$ cat src/rtl/alu_pipe_if.sv
// Command/result bundle for alu_pipe: operand/opcode handshake in, result/flags handshake out.
// The DUT uses the slave modport; the command source and result sink use the master modport.
interface alu_pipe_if #(
  parameter int DATA_IN_WIDTH = 8
);
  localparam int DATA_OUT_WIDTH = 2 * DATA_IN_WIDTH;

  logic [DATA_IN_WIDTH-1:0]  data_a_in;
  logic [DATA_IN_WIDTH-1:0]  data_b_in;
  logic [3:0]                alu_func_in;
  logic                      in_valid;
  logic                      in_ready;
  logic [DATA_OUT_WIDTH-1:0] data_out;
  logic                      out_valid;
  logic                      out_ready;
  logic                      carry_out;
  logic                      zero_out;
  logic                      div_by_zero_out;

  modport slave (
    input  data_a_in, data_b_in, alu_func_in, in_valid, out_ready,
    output in_ready, data_out, out_valid, carry_out, zero_out, div_by_zero_out
  );

  modport master (
    output data_a_in, data_b_in, alu_func_in, in_valid, out_ready,
    input  in_ready, data_out, out_valid, carry_out, zero_out, div_by_zero_out
  );
endinterface

$ cat src/rtl/alu_pipe.sv
// Handshaked ALU with single-entry output slot and a multi-cycle restoring divider.
// Non-divide ops complete in one cycle; a divide occupies DATA_IN_WIDTH cycles in DIV.
module alu_pipe #(
  parameter int DATA_IN_WIDTH = 8
) (
  input  logic       clk,
  input  logic       reset_n,
  alu_pipe_if.slave  bus
);
  localparam int DATA_OUT_WIDTH = 2 * DATA_IN_WIDTH;
  localparam int CNT_WIDTH      = $clog2(DATA_IN_WIDTH + 1);
  localparam int N              = DATA_IN_WIDTH;
  localparam int W              = DATA_OUT_WIDTH;

  typedef enum logic {IDLE, DIV} state_e;

  state_e               state_q, state_d;
  logic [N-1:0]         acc_q, acc_d;
  logic [N-1:0]         divisor_q, divisor_d;
  logic [N-1:0]         rem_q, rem_d;
  logic [CNT_WIDTH-1:0] cnt_q, cnt_d;
  logic [W-1:0]         data_q, data_d;
  logic                 valid_q, valid_d;
  logic                 carry_q, carry_d;
  logic                 zero_q, zero_d;
  logic                 dbz_q, dbz_d;

  logic         accept;
  logic         is_div;
  logic [W-1:0] a_ext, b_ext;
  logic [N:0]   sum;
  logic [N-1:0] lo;
  logic [W-1:0] alu_res;
  logic         alu_carry;
  logic [N:0]   rem_shift, trial;
  logic         q_bit;
  logic [N-1:0] rem_step, acc_step;
  logic [W-1:0] div_res;

  assign bus.in_ready = reset_n & (state_q == IDLE) & (!valid_q | bus.out_ready);
  assign accept       = bus.in_valid & bus.in_ready;
  assign is_div       = (bus.alu_func_in == 4'b0011);

  always_comb begin
    a_ext     = {{N{1'b0}}, bus.data_a_in};
    b_ext     = {{N{1'b0}}, bus.data_b_in};
    sum       = {1'b0, bus.data_a_in} + {1'b0, bus.data_b_in};
    lo        = '0;
    alu_res   = '0;
    alu_carry = 1'b0;
    case (bus.alu_func_in)
      4'b0000: begin
        alu_res[N:0] = sum;
        alu_carry    = sum[N];
      end
      4'b0001: begin
        alu_res   = a_ext - b_ext;
        alu_carry = (bus.data_a_in < bus.data_b_in);
      end
      4'b0010: alu_res = a_ext * b_ext;
      // Only reaches the slot for B == 0: operand A above an all-ones quotient.
      4'b0011: alu_res = {bus.data_a_in, {N{1'b1}}};
      4'b0100: alu_res = a_ext & b_ext;
      4'b0101: alu_res = a_ext | b_ext;
      4'b0110: begin
        lo              = ~(bus.data_a_in & bus.data_b_in);
        alu_res[N-1:0]  = lo;
      end
      4'b0111: begin
        lo              = ~(bus.data_a_in | bus.data_b_in);
        alu_res[N-1:0]  = lo;
      end
      4'b1000: alu_res = a_ext ^ b_ext;
      4'b1001: begin
        lo              = ~(bus.data_a_in ^ bus.data_b_in);
        alu_res[N-1:0]  = lo;
      end
      4'b1010: if (bus.data_a_in == bus.data_b_in) alu_res[1:0] = 2'd1;
      4'b1011: if (bus.data_a_in >  bus.data_b_in) alu_res[1:0] = 2'd2;
      4'b1100: if (bus.data_a_in <  bus.data_b_in) alu_res[1:0] = 2'd3;
      4'b1101: alu_res[N-1:0] = bus.data_a_in >> 1;
      4'b1110: alu_res[N:0]   = {bus.data_a_in, 1'b0};
      default: alu_res = '0;
    endcase
  end

  // Restoring step: the borrow bit of the trial subtraction decides the quotient bit.
  always_comb begin
    rem_shift = {rem_q, acc_q[N-1]};
    trial     = rem_shift - {1'b0, divisor_q};
    q_bit     = ~trial[N];
    rem_step  = q_bit ? trial[N-1:0] : rem_shift[N-1:0];
    acc_step  = {acc_q[N-2:0], q_bit};
    div_res   = {rem_step, acc_step};
  end

  always_comb begin
    state_d   = state_q;
    acc_d     = acc_q;
    divisor_d = divisor_q;
    rem_d     = rem_q;
    cnt_d     = cnt_q;
    data_d    = data_q;
    carry_d   = carry_q;
    zero_d    = zero_q;
    dbz_d     = dbz_q;
    valid_d   = valid_q & ~bus.out_ready;
    case (state_q)
      IDLE: begin
        if (accept) begin
          if (is_div && (bus.data_b_in != '0)) begin
            acc_d     = bus.data_a_in;
            divisor_d = bus.data_b_in;
            rem_d     = '0;
            cnt_d     = CNT_WIDTH'(N);
            state_d   = DIV;
          end else begin
            data_d  = alu_res;
            carry_d = alu_carry;
            zero_d  = (alu_res == '0);
            dbz_d   = is_div;
            valid_d = 1'b1;
          end
        end
      end
      DIV: begin
        acc_d = acc_step;
        rem_d = rem_step;
        cnt_d = cnt_q - CNT_WIDTH'(1);
        // Accept required a free or draining slot, so the final step can load it directly.
        if (cnt_q == CNT_WIDTH'(1)) begin
          data_d  = div_res;
          carry_d = 1'b0;
          zero_d  = (div_res == '0);
          dbz_d   = 1'b0;
          valid_d = 1'b1;
          state_d = IDLE;
        end
      end
      default: state_d = IDLE;
    endcase
  end

  always_ff @(posedge clk) begin
    if (!reset_n) begin
      state_q   <= IDLE;
      acc_q     <= '0;
      divisor_q <= '0;
      rem_q     <= '0;
      cnt_q     <= '0;
      data_q    <= '0;
      valid_q   <= 1'b0;
      carry_q   <= 1'b0;
      zero_q    <= 1'b0;
      dbz_q     <= 1'b0;
    end else begin
      state_q   <= state_d;
      acc_q     <= acc_d;
      divisor_q <= divisor_d;
      rem_q     <= rem_d;
      cnt_q     <= cnt_d;
      data_q    <= data_d;
      valid_q   <= valid_d;
      carry_q   <= carry_d;
      zero_q    <= zero_d;
      dbz_q     <= dbz_d;
    end
  end

  assign bus.data_out        = data_q;
  assign bus.out_valid       = valid_q;
  assign bus.carry_out       = carry_q;
  assign bus.zero_out        = zero_q;
  assign bus.div_by_zero_out = dbz_q;
endmodule

$ cat src/flat_wrapper.sv
// flat-port wrapper written by rule: the top's interface ports become plain ports
module alu_pipe_flat 
#(
  parameter int DATA_IN_WIDTH = 8
)
  (clk, reset_n, bus_data_a_in, bus_data_b_in, bus_alu_func_in, bus_in_valid, bus_out_ready, bus_in_ready, bus_data_out, bus_out_valid, bus_carry_out, bus_zero_out, bus_div_by_zero_out);
  alu_pipe_if #(.DATA_IN_WIDTH(DATA_IN_WIDTH)) bus_i ();
  input  logic clk;
  input  logic reset_n;
  input wire logic [$bits(bus_i.data_a_in)-1:0] bus_data_a_in;
  input wire logic [$bits(bus_i.data_b_in)-1:0] bus_data_b_in;
  input wire logic [$bits(bus_i.alu_func_in)-1:0] bus_alu_func_in;
  input wire logic [$bits(bus_i.in_valid)-1:0] bus_in_valid;
  input wire logic [$bits(bus_i.out_ready)-1:0] bus_out_ready;
  output wire logic [$bits(bus_i.in_ready)-1:0] bus_in_ready;
  output wire logic [$bits(bus_i.data_out)-1:0] bus_data_out;
  output wire logic [$bits(bus_i.out_valid)-1:0] bus_out_valid;
  output wire logic [$bits(bus_i.carry_out)-1:0] bus_carry_out;
  output wire logic [$bits(bus_i.zero_out)-1:0] bus_zero_out;
  output wire logic [$bits(bus_i.div_by_zero_out)-1:0] bus_div_by_zero_out;
  assign bus_i.data_a_in = bus_data_a_in;
  assign bus_i.data_b_in = bus_data_b_in;
  assign bus_i.alu_func_in = bus_alu_func_in;
  assign bus_i.in_valid = bus_in_valid;
  assign bus_i.out_ready = bus_out_ready;
  assign bus_in_ready = bus_i.in_ready;
  assign bus_data_out = bus_i.data_out;
  assign bus_out_valid = bus_i.out_valid;
  assign bus_carry_out = bus_i.carry_out;
  assign bus_zero_out = bus_i.zero_out;
  assign bus_div_by_zero_out = bus_i.div_by_zero_out;
  alu_pipe #(.DATA_IN_WIDTH(DATA_IN_WIDTH)) u_core (.clk(clk), .reset_n(reset_n), .bus(bus_i));
endmodule
$ cat config.mk
export PLATFORM = asap7
export DESIGN_NAME = alu_pipe_flat
export DESIGN_NICKNAME = d
export VERILOG_FILES = /design/src/rtl/alu_pipe_if.sv /design/src/rtl/alu_pipe.sv /design/src/flat_wrapper.sv
export SDC_FILE = /design/constraint.sdc
export NUM_CORES = 1
export LEC_CHECK = 0
export CAP_MARGIN = 5
export CORE_MARGIN = 2
export CORE_UTILIZATION = 52
export CORNER = TC
export DETAILED_ROUTE_END_ITERATION = 8
export DONT_BUFFER_PORTS = 1
export PLACE_DENSITY = 0.74
export SLEW_MARGIN = 20
export SYNTH_ARGS = -nofsm -noshare
export SYNTH_HDL_FRONTEND = slang
export SYNTH_SLANG_ARGS = --single-unit
$ cat constraint.sdc
# times in ps, capacitances in fF
create_clock -name clk -period 1855 [get_ports clk]
set_clock_uncertainty 15 [all_clocks]
set_input_delay 185.5 -clock clk [delete_from_list [all_inputs] [get_ports clk]]
set_output_delay 185.5 -clock clk [all_outputs]
set_load 1 [all_outputs]
$ cat asap7_excerpts/config.mk
# Excerpt of asap7/config.mk
# A value set with ?= is a default, which the design's own settings replace.
export DONT_USE_CELLS          = *x1p*_ASAP7* *xp*_ASAP7*
export DONT_USE_CELLS          += SDF* ICG*
export PLACE_DENSITY ?= 0.60
export MIN_ROUTING_LAYER       ?= M2
export MIN_CLK_ROUTING_LAYER   ?= M4
export MAX_ROUTING_LAYER       ?= M7
$ cat asap7_excerpts/tech.lef
# Excerpt of asap7/lef/asap7_tech_1x_201209.lef
LAYER M1
  TYPE ROUTING ;
  DIRECTION VERTICAL ;
  PITCH 0.036 ;
  WIDTH 0.018 ;
END M1
LAYER M2
  TYPE ROUTING ;
  DIRECTION HORIZONTAL ;
  WIDTH 0.018 ;
  PITCH 0.045 0.036 ;
END M2
LAYER M3
  TYPE ROUTING ;
  DIRECTION VERTICAL ;
  PITCH 0.036 ;
  WIDTH 0.018 ;
END M3
LAYER M4
  TYPE ROUTING ;
  DIRECTION HORIZONTAL ;
  PITCH 0.048 ;
  WIDTH 0.024 ;
END M4
LAYER M5
  TYPE ROUTING ;
  DIRECTION VERTICAL ;
  PITCH 0.048 ;
  WIDTH 0.024 ;
END M5
LAYER M6
  TYPE ROUTING ;
  DIRECTION HORIZONTAL ;
  PITCH 0.064 ;
  WIDTH 0.032 ;
END M6
LAYER M7
  TYPE ROUTING ;
  DIRECTION VERTICAL ;
  PITCH 0.064 ;
  WIDTH 0.032 ;
  TYPE ROUTING ;
  DIRECTION VERTICAL ;
END M7
# Excerpt of asap7/lef/asap7sc7p5t_28_R_1x_220121a.lef
SITE asap7sc7p5t
  CLASS CORE ;
  SIZE 0.054 BY 0.270 ;
END asap7sc7p5t
$ cat asap7_excerpts/setRC.tcl
# Excerpt of asap7/setRC.tcl
# kohm/um and fF/um, for estimates until the routed wires are extracted.
set_layer_rc -layer M2 -resistance 4.62311E-02 -capacitance 1.84542E-01
set_layer_rc -layer M3 -resistance 3.63251E-02 -capacitance 1.53955E-01
set_layer_rc -layer M4 -resistance 2.03083E-02 -capacitance 1.89434E-01
set_layer_rc -layer M5 -resistance 1.93005E-02 -capacitance 1.71593E-01
set_layer_rc -layer M6 -resistance 1.18619E-02 -capacitance 1.76146E-01
set_layer_rc -layer M7 -resistance 1.25311E-02 -capacitance 1.47030E-01
set_wire_rc -signal -resistance 3.23151E-02 -capacitance 1.73323E-01
set_wire_rc -clock -resistance 5.13971E-02 -capacitance 1.44549E-01
$ cat asap7_excerpts/cells.lib
/* Parts of the Liberty data used for synthesis and timing (excerpt, values as in the source). It
   holds, for a selection of cell families, the type with the most instances after synthesis. It
   also covers part of the worst setup path after layout. Delay tables are given for some arcs of
   that path. Where several tables fit an arc's edges, the slowest sets its delay; tables that set
   no delay on this path are left out. Further tables are examples, with their first few index
   points only. All files have the units and conditions of the first. Everything else is left out.
   */
/* asap7/lib/NLDM/asap7sc7p5t_INVBUF_RVT_TT_nldm_220122.lib.gz */
library (asap7sc7p5t_INVBUF_RVT_TT_nldm_211120) {
  delay_model : table_lookup;
  capacitive_load_unit (1,ff);
  leakage_power_unit : "1pW";
  time_unit : "1ps";
  voltage_unit : "1V";
  nom_temperature : 25;
  nom_voltage : 0.7;
  operating_conditions (PVT_0P7V_25C) {
    process : 1;
    temperature : 25;
    voltage : 0.7;
  }
  cell (BUFx2_ASAP7_75t_R) {
    area : 0.0729;
    leakage_power () {
      value : 136.426;
    }
    pin (Y) {
      direction : output;
      function : "A";
    }
    pin (A) {
      direction : input;
      capacitance : 0.534279;
    }
  }
  cell (INVx1_ASAP7_75t_R) {
    area : 0.04374;
    leakage_power () {
      value : 51.1588;
    }
    pin (Y) {
      direction : output;
      function : "!A";
    }
    pin (A) {
      direction : input;
      capacitance : 0.619928;
    }
  }
}
/* asap7/lib/NLDM/asap7sc7p5t_OA_RVT_TT_nldm_211120.lib.gz */
library (asap7sc7p5t_OA_RVT_TT_nldm_211120) {
  cell (OA21x2_ASAP7_75t_R) {
    area : 0.10206;
    leakage_power () {
      value : 177.822;
    }
    pin (Y) {
      direction : output;
      function : "(A1 * B) + (A2 * B)";
    }
    pin (A1) {
      direction : input;
      capacitance : 0.554684;
    }
    pin (A2) {
      direction : input;
      capacitance : 0.584891;
    }
    pin (B) {
      direction : input;
      capacitance : 0.572654;
    }
  }
}
/* asap7/lib/NLDM/asap7sc7p5t_SEQ_RVT_TT_nldm_220123.lib */
library (asap7sc7p5t_SEQ_RVT_TT_nldm_220123) {
  power_lut_template (passive_power_template_7x1) {
    variable_1 : input_transition_time;
  }
  cell (DFFHQNx1_ASAP7_75t_R) {
    area : 0.2916;
    leakage_power () {
      value : 229.737;
    }
    pin (QN) {
      direction : output;
      function : "IQN";
    }
    pin (CLK) {
      direction : input;
      capacitance : 0.474736;
      internal_power () {
        when : "(!D * !QN)";
        fall_power (passive_power_template_7x1) {
          index_1 ("5, 10");
          values ( \
            "0.573837, 0.570405" \
          );
        }
      }
    }
    pin (D) {
      direction : input;
      capacitance : 0.558822;
    }
    ff (IQN,IQNN) {
      clocked_on : "CLK";
      next_state : "!D";
    }
  }
}
/* asap7/lib/NLDM/asap7sc7p5t_SIMPLE_RVT_TT_nldm_211120.lib.gz */
library (asap7sc7p5t_SIMPLE_RVT_TT_nldm_211120) {
  lu_table_template (delay_template_7x7_x1) {
    variable_1 : input_net_transition;
    variable_2 : total_output_net_capacitance;
  }
  cell (AND2x2_ASAP7_75t_R) {
    area : 0.08748;
    leakage_power () {
      value : 149.786;
    }
    pin (Y) {
      direction : output;
      function : "(A * B)";
      timing () {
        related_pin : "B";
        timing_sense : positive_unate;
        timing_type : combinational;
        cell_rise (delay_template_7x7_x1) {
          index_1 ("5, 10, 20, 40, 80, 160, 320");
          index_2 ("1.44, 2.88, 5.76, 11.52, 23.04, 46.08, 92.16");
          values ( \
            "19.3874, 22.9997, 29.2926, 41.028, 63.9819, 109.645, 200.823", \
            "21.042, 24.6474, 30.9179, 42.684, 65.5665, 111.298, 202.421", \
            "24.0901, 27.6689, 33.958, 45.7099, 68.6626, 114.338, 205.529", \
            "29.1856, 32.8519, 39.2134, 50.9233, 73.883, 119.549, 210.757", \
            "35.9253, 39.6315, 46.0417, 57.8838, 80.9535, 126.654, 217.862", \
            "44.7857, 48.6958, 55.1477, 66.9493, 90.0904, 136.087, 227.247", \
            "55.5272, 59.9823, 66.7524, 78.5316, 101.355, 147.208, 238.648" \
          );
        }
      }
    }
    pin (A) {
      direction : input;
      capacitance : 0.483326;
    }
    pin (B) {
      direction : input;
      capacitance : 0.526322;
    }
  }
  cell (MAJx2_ASAP7_75t_R) {
    area : 0.13122;
    pin (Y) {
      direction : output;
      function : "(A * B) + (A * C) + (B * C)";
      timing () {
        related_pin : "C";
        timing_sense : positive_unate;
        timing_type : combinational;
        when : "(!A * B)";
        cell_fall (delay_template_7x7_x1) {
          index_1 ("5, 10, 20, 40, 80, 160, 320");
          index_2 ("1.44, 2.88, 5.76, 11.52, 23.04, 46.08, 92.16");
          values ( \
            "27.1026, 30.654, 36.5086, 46.7065, 65.8418, 103.434, 178.365", \
            "28.7274, 32.2831, 38.1369, 48.3379, 67.4714, 105.066, 179.999", \
            "31.6061, 35.1627, 41.0159, 51.2183, 70.3566, 107.958, 182.889", \
            "36.8218, 40.3671, 46.2383, 56.4334, 75.5673, 113.171, 188.101", \
            "44.6411, 48.3506, 54.463, 64.8294, 84.0649, 121.66, 196.604", \
            "55.4399, 59.5234, 65.8787, 76.5576, 95.9765, 133.694, 208.677", \
            "70.453, 75.0153, 81.9651, 93.1067, 112.764, 150.518, 225.639" \
          );
        }
      }
    }
    pin (A) {
      direction : input;
      capacitance : 0.597618;
    }
    pin (B) {
      direction : input;
      capacitance : 1.12771;
    }
    pin (C) {
      direction : input;
      capacitance : 0.95901;
    }
  }
}
* Cells and area after synthesis, for the excerpt's cell types
** Instances and area
- INVx1 :: number 111, area of all instances 4.855 µm²
- AND2x2 :: number 89, area of all instances 7.786 µm²
- BUFx2 :: number 54, area of all instances 3.937 µm²
- OA21x2 :: number 50, area of all instances 5.103 µm²
- DFFHQNx1 :: number 49, area of all instances 14.288 µm²
- MAJx2 :: number 24, area of all instances 3.149 µm²
- types not in the excerpt (40) :: number 491, area of all instances 59.778 µm²
- all cells :: number 868, area of all instances 98.896 µm²

* Cell delays on the worst setup path of the routed design
With extracted wires. A load is pins plus wire; the timer also models wire resistance, so a delay can differ from the table's value at that load.
** Launch
- Kind :: in2reg
- Input arrival :: 185.5 ps
** Arc by arc
- AND2x2 :: timing arc B to Y, edges rise to rise, wire delay to the input 6.3 ps, input transition 19.9 ps, load capacitance 2.42 fF, cell delay 26.4 ps, arrival at the output 218.2 ps
- FAx1 :: timing arc CI to SN, edges rise to fall, wire delay to the input 0.2 ps, input transition 16.2 ps, load capacitance 1.23 fF, cell delay 49.4 ps, arrival at the output 267.8 ps
- INVx1 :: timing arc A to Y, edges fall to rise, wire delay to the input 0.2 ps, input transition 41.2 ps, load capacitance 2.15 fF, cell delay 24.6 ps, arrival at the output 292.5 ps
- FAx1 :: timing arc B to SN, edges rise to fall, wire delay to the input 0.2 ps, input transition 29.4 ps, load capacitance 0.90 fF, cell delay 47.4 ps, arrival at the output 340.1 ps
- INVx1 :: timing arc A to Y, edges fall to rise, wire delay to the input 0.1 ps, input transition 31.7 ps, load capacitance 2.06 fF, cell delay 21.3 ps, arrival at the output 361.5 ps
- FAx1 :: timing arc B to SN, edges rise to fall, wire delay to the input 0.1 ps, input transition 26.1 ps, load capacitance 0.68 fF, cell delay 42.3 ps, arrival at the output 403.9 ps
- INVx1 :: timing arc A to Y, edges fall to rise, wire delay to the input 0.0 ps, input transition 25.6 ps, load capacitance 2.04 fF, cell delay 19.4 ps, arrival at the output 423.3 ps
- FAx1 :: timing arc B to SN, edges rise to fall, wire delay to the input 0.1 ps, input transition 24.3 ps, load capacitance 4.88 fF, cell delay 118.0 ps, arrival at the output 541.5 ps
- MAJx2 :: timing arc C to Y, edges fall to fall, wire delay to the input 0.6 ps, input transition 144.8 ps, load capacitance 1.10 fF, cell delay 52.4 ps, arrival at the output 594.6 ps
- MAJx2 :: timing arc C to Y, edges fall to fall, wire delay to the input 0.1 ps, input transition 13.4 ps, load capacitance 3.30 fF, cell delay 34.0 ps, arrival at the output 628.7 ps
- OA211x2 :: timing arc A2 to Y, edges fall to fall, wire delay to the input 0.2 ps, input transition 21.2 ps, load capacitance 2.00 fF, cell delay 37.6 ps, arrival at the output 666.5 ps
- AO21x1 :: timing arc A1 to Y, edges fall to fall, wire delay to the input 0.2 ps, input transition 17.6 ps, load capacitance 2.37 fF, cell delay 29.9 ps, arrival at the output 696.6 ps
- OR4x1 :: timing arc D to Y, edges fall to fall, wire delay to the input 0.3 ps, input transition 21.4 ps, load capacitance 0.69 fF, cell delay 39.6 ps, arrival at the output 736.5 ps
- AND4x1 :: timing arc A to Y, edges fall to fall, wire delay to the input 0.1 ps, input transition 14.8 ps, load capacitance 1.16 fF, cell delay 19.0 ps, arrival at the output 755.6 ps
- OA221x2 :: timing arc B1 to Y, edges fall to fall, wire delay to the input 0.2 ps, input transition 11.9 ps, load capacitance 2.07 fF, cell delay 34.8 ps, arrival at the output 790.5 ps
- AND4x1 :: timing arc D to Y, edges fall to fall, wire delay to the input 0.3 ps, input transition 16.2 ps, load capacitance 0.54 fF, cell delay 19.3 ps, arrival at the output 810.1 ps
- AO32x2 :: timing arc A2 to Y, edges fall to fall, wire delay to the input 0.1 ps, input transition 7.4 ps, load capacitance 0.58 fF, cell delay 33.3 ps, arrival at the output 843.5 ps
** At the end point
- Data arrival time :: 843.6 ps
- Data required time :: 1894.2 ps
- Path slack :: 1050.6 ps

==> impl_metrics.yaml <==
status:
  status: "finished, final reports clean"
critical_path:
  cpMostUsedCell: "FAx1"
  worstPathMaxFanout: 20
  cp.arrival_ps: 844
  crit_type: "input port to flip-flop"
  cp_top_family: "adder cells"
  critPathSlowestCell: "FAx1"
  cp-end-kind: "flip-flop"
  crit_path_cell_trace: "AND2x2, FAx1, INVx1, FAx1, INVx1, FAx1, INVx1, FAx1, MAJx2, MAJx2, OA211x2, AO21x1, OR4x1, AND4x1, OA221x2, AND4x1, AO32x2"
  worstPathRequired_ps: 1894
  critPathLaunchType: "input port"
  crit_path_max_incr_delay_ps: 118
  crit_buf_inv: 3
synth:
  synth_fa_ha_area_share_pct: 12.7
  synthesis.nets: 938
  syn_inst: 868
  yosysSeqAreaShare_pct: 14.4
  synth_cell_type_count: 46
  synthXorXnorAreaFrac_pct: 9.26
  synth_top_flop_cell: "DFFHQNx1"
  yosysWarnings: 1
  synth-simple-area-share_pct: 29.1
  synth-async-reset-ratio_pct: 0
  synth_area_um2: 98.9
  avgSynthCellArea_um2: 0.114
  ys_ff_latch: 49
  synth_comb_area_leader: "simple AND/OR/NAND/NOR gates"
  synth_compound_area_share_pct: 24.8
grt:
  grt_max_degree: 44
  track_usage_pct: 8.49
  grt_pass1_vias: 6672
  overflow: 0
  grt_pass1_wl_mm: 3.56
sta:
  fin_tns_setup_ps: 0
  tightest_slew_ps: 196
  fin_crit_ps: 804
  rsz0062_at_grt: "no"
  fmax_mhz: 1240
  finalHoldViolations: 0
  fin_crit_sh_pct: 43.4
  max_slew_margin_pct: 38.7
  drv_slew: 0
  setup_viol: 0
  whs_ps: 43.6
drt:
  vias_per_cell: 8.27
  num_vias: 7569
  ant_nets: 0
  drc: 0
  wl_per_cell_um: 2.52
  firstDrtPassIters: 4
  dr.first_iter.drc_count: 214
  wl_mm: 2.30
power:
  power_frac_seq_pct: 22.7
  internal_power_uw: 86.6
  clockPowerShare_pct: 12.8
  vdd_ir_drop_max_mv: 0.541
  swShare_pct: 40.1
  p_leak_nw: 83.4
  p_switching_uw: 57.9
  power_frac_comb_pct: 64.5
  power.density_nw_per_um2: 1480
floorplanning:
  rows: 50
  io_pins: 45
  fp.dieW_um: 17.8
  die_h_um: 17.8
  coreArea_um2: 185
  dieArea_um2: 316
  initial_core_util_pct: 53.4
placed_design:
  dpl.hpwl_mm: 1.77
  dp.cells: 907
  place_congestion: 0.627
  port_buffers: 0
clock_network:
  cts-resized-gates: 0
  worstSkewPairLatency_ps: 60
  h-tree-depth: 2
  cts-root-buf: "BUFx4"
  cts_tree: "done"
  cts_made_buffers: 5
  clk_pin_slew_ps: 29
  cts_hold_buffers: 0
  cts_setup_buffers: 0
  clkSinkCount: 49
  cts_max_path_buffers: 2
final_layout:
  synthToLayoutAreaGrowth_pct: -0.855
  layout_commonest_cell: "INVx1"
  n_antenna_cell: 0
  final_net_count: 884
  finalNonFillerCells: 915
  final_cell_mix: "INVx1, AND2x2, OA21x2"
  drive_above_1_share_pct: 38.2
  fin_util_pct: 53.0
run:
  max_cap_violations: 0
min_path:
  hold_path.class: "flip-flop to flip-flop"
-- power by group through the flow --
stage	sequential (mW)	clock [mW]	combinational, mW
floorplan	0.0342	0	0.0893
global placement	0.0342	0	0.0922
detailed placement	0.0342	0	0.0928
CTS	0.0328	0.0186	0.0930
global route	0.0329	0.0193	0.0971
finish	0.0328	0.0186	0.0932
-- synth_stat cells (5+ instances only) --
cell type,count,share of area [%]
AND3x1,33,2.9
OR2x2,18,1.6
OA21x2,50,5.2
OAI22x1,5,0.74
BUFx2,54,4.0
BUFx3,6,0.53
OA211x2,46,5.4
OA22x2,5,0.74
MAJx2,24,3.2
AO221x1,6,0.88
INVx1,111,4.9
DFFHQNx1,49,14
AOI211x1,7,1.2
OAI21x1,15,1.8
OR3x1,22,1.9
NOR2x1,39,3.4
AOI21x1,11,1.3
AOI22x1,8,1.2
XOR2x2,17,2.8
NAND2x1,49,4.3
AOI221x1,5,1.0
XNOR2x2,39,6.3
AND5x1,7,0.83
AND2x2,89,7.9
FAx1,46,9.5
AO32x1,7,0.83
AO21x1,33,2.9
OR4x1,19,2.0
AND4x1,20,2.1
OR5x1,5,0.59
-- area by class of cell --
class | count | area, um2
clock buffer | 7 | 0.787
clock inverter | 1 | 0.117
fill | 982 | 87.1
inverter | 112 | 4.91
multi-input combinational | 645 | 74.9
sequential | 49 | 14.3
tap | 100 | 2.92
timing repair buffer | 1 | 0.0875
-- path summary, 6_finish.rpt --
path / cells past startpoint / end / start / slack [ps]
worst max-delay path: 17 / u_core.bus.zero_out$_SDFFE_PN0P_ / bus_data_a_in[1] / 1051
worst min register to register: 1 / u_core.bus.data_out[11]$_SDFFE_PN0P_ / u_core.bus.data_out[11]$_SDFFE_PN0P_ / 44
worst min-delay path: 1 / u_core.bus.data_out[11]$_SDFFE_PN0P_ / u_core.bus.data_out[11]$_SDFFE_PN0P_ / 44
worst max register to register: 19 / u_core.bus.data_out[8]$_SDFFE_PN0P_ / u_core.acc_q[7]$_SDFFE_PN0P_ / 1243
-- registers in the layout, indices dropped and copies added, names as in the netlist --
register and cells:
u_core.divisor_q 8, u_core.bus.div_by_zero_out 1, u_core.cnt_q 4, u_core.acc_q 8, u_core.bus.carry_out 1, u_core.state_q 1
u_core.bus.zero_out 1, u_core.bus.data_out 16, u_core.rem_q 8, u_core.bus.out_valid 1
-- worst reg2reg max path: stages (launching register included) --
cell and delay (ps):
DFFHQNx1 70, AND2x2 32, FAx1 22, INVx1 20, FAx1 25, INVx1 20, FAx1 24, INVx1 22
FAx1 25, INVx1 20, FAx1 25, INVx1 21, FAx1 37, MAJx2 34, XOR2x2 49, OR2x2 38
XNOR2x2 39, AOI211x1 19, AO21x1 22, AND2x2 19
-- metal layers --
metal / vias to the layer above / wire length [um] / global-route usage [%]
M3: 632 / 1090 / 16.8
M5: 2 / 51 / 1.69
M7: - / 0 / 0
M6: 0 / 1 / 0
M2: 4125 / 820 / 20.1
M4: 47 / 337 / 2.50
M1: 2763 / - / -
-- logic make-up (layout without fill, tap and decap cells) --
group,count (synthesis),count (layout)
AND/OR/NAND/NOR,311,311
adder cells (fa/ha/maj),70,70
AO/OA/AOI/OAI,207,207
flip-flops,49,49
buffers and inverters,174,121
XOR/XNOR,57,57
-- through the flow --
step,power (mW),cell area [um2],setup slack [ps]
CTS,0.144,98.1,1056
floorplan,0.123,98.9,965
global route,0.149,98.1,1029
global placement,0.126,97.1,1007
detailed placement,0.127,97.1,994
finish,0.145,98.1,1051
(Power assumes the default switching activity.)
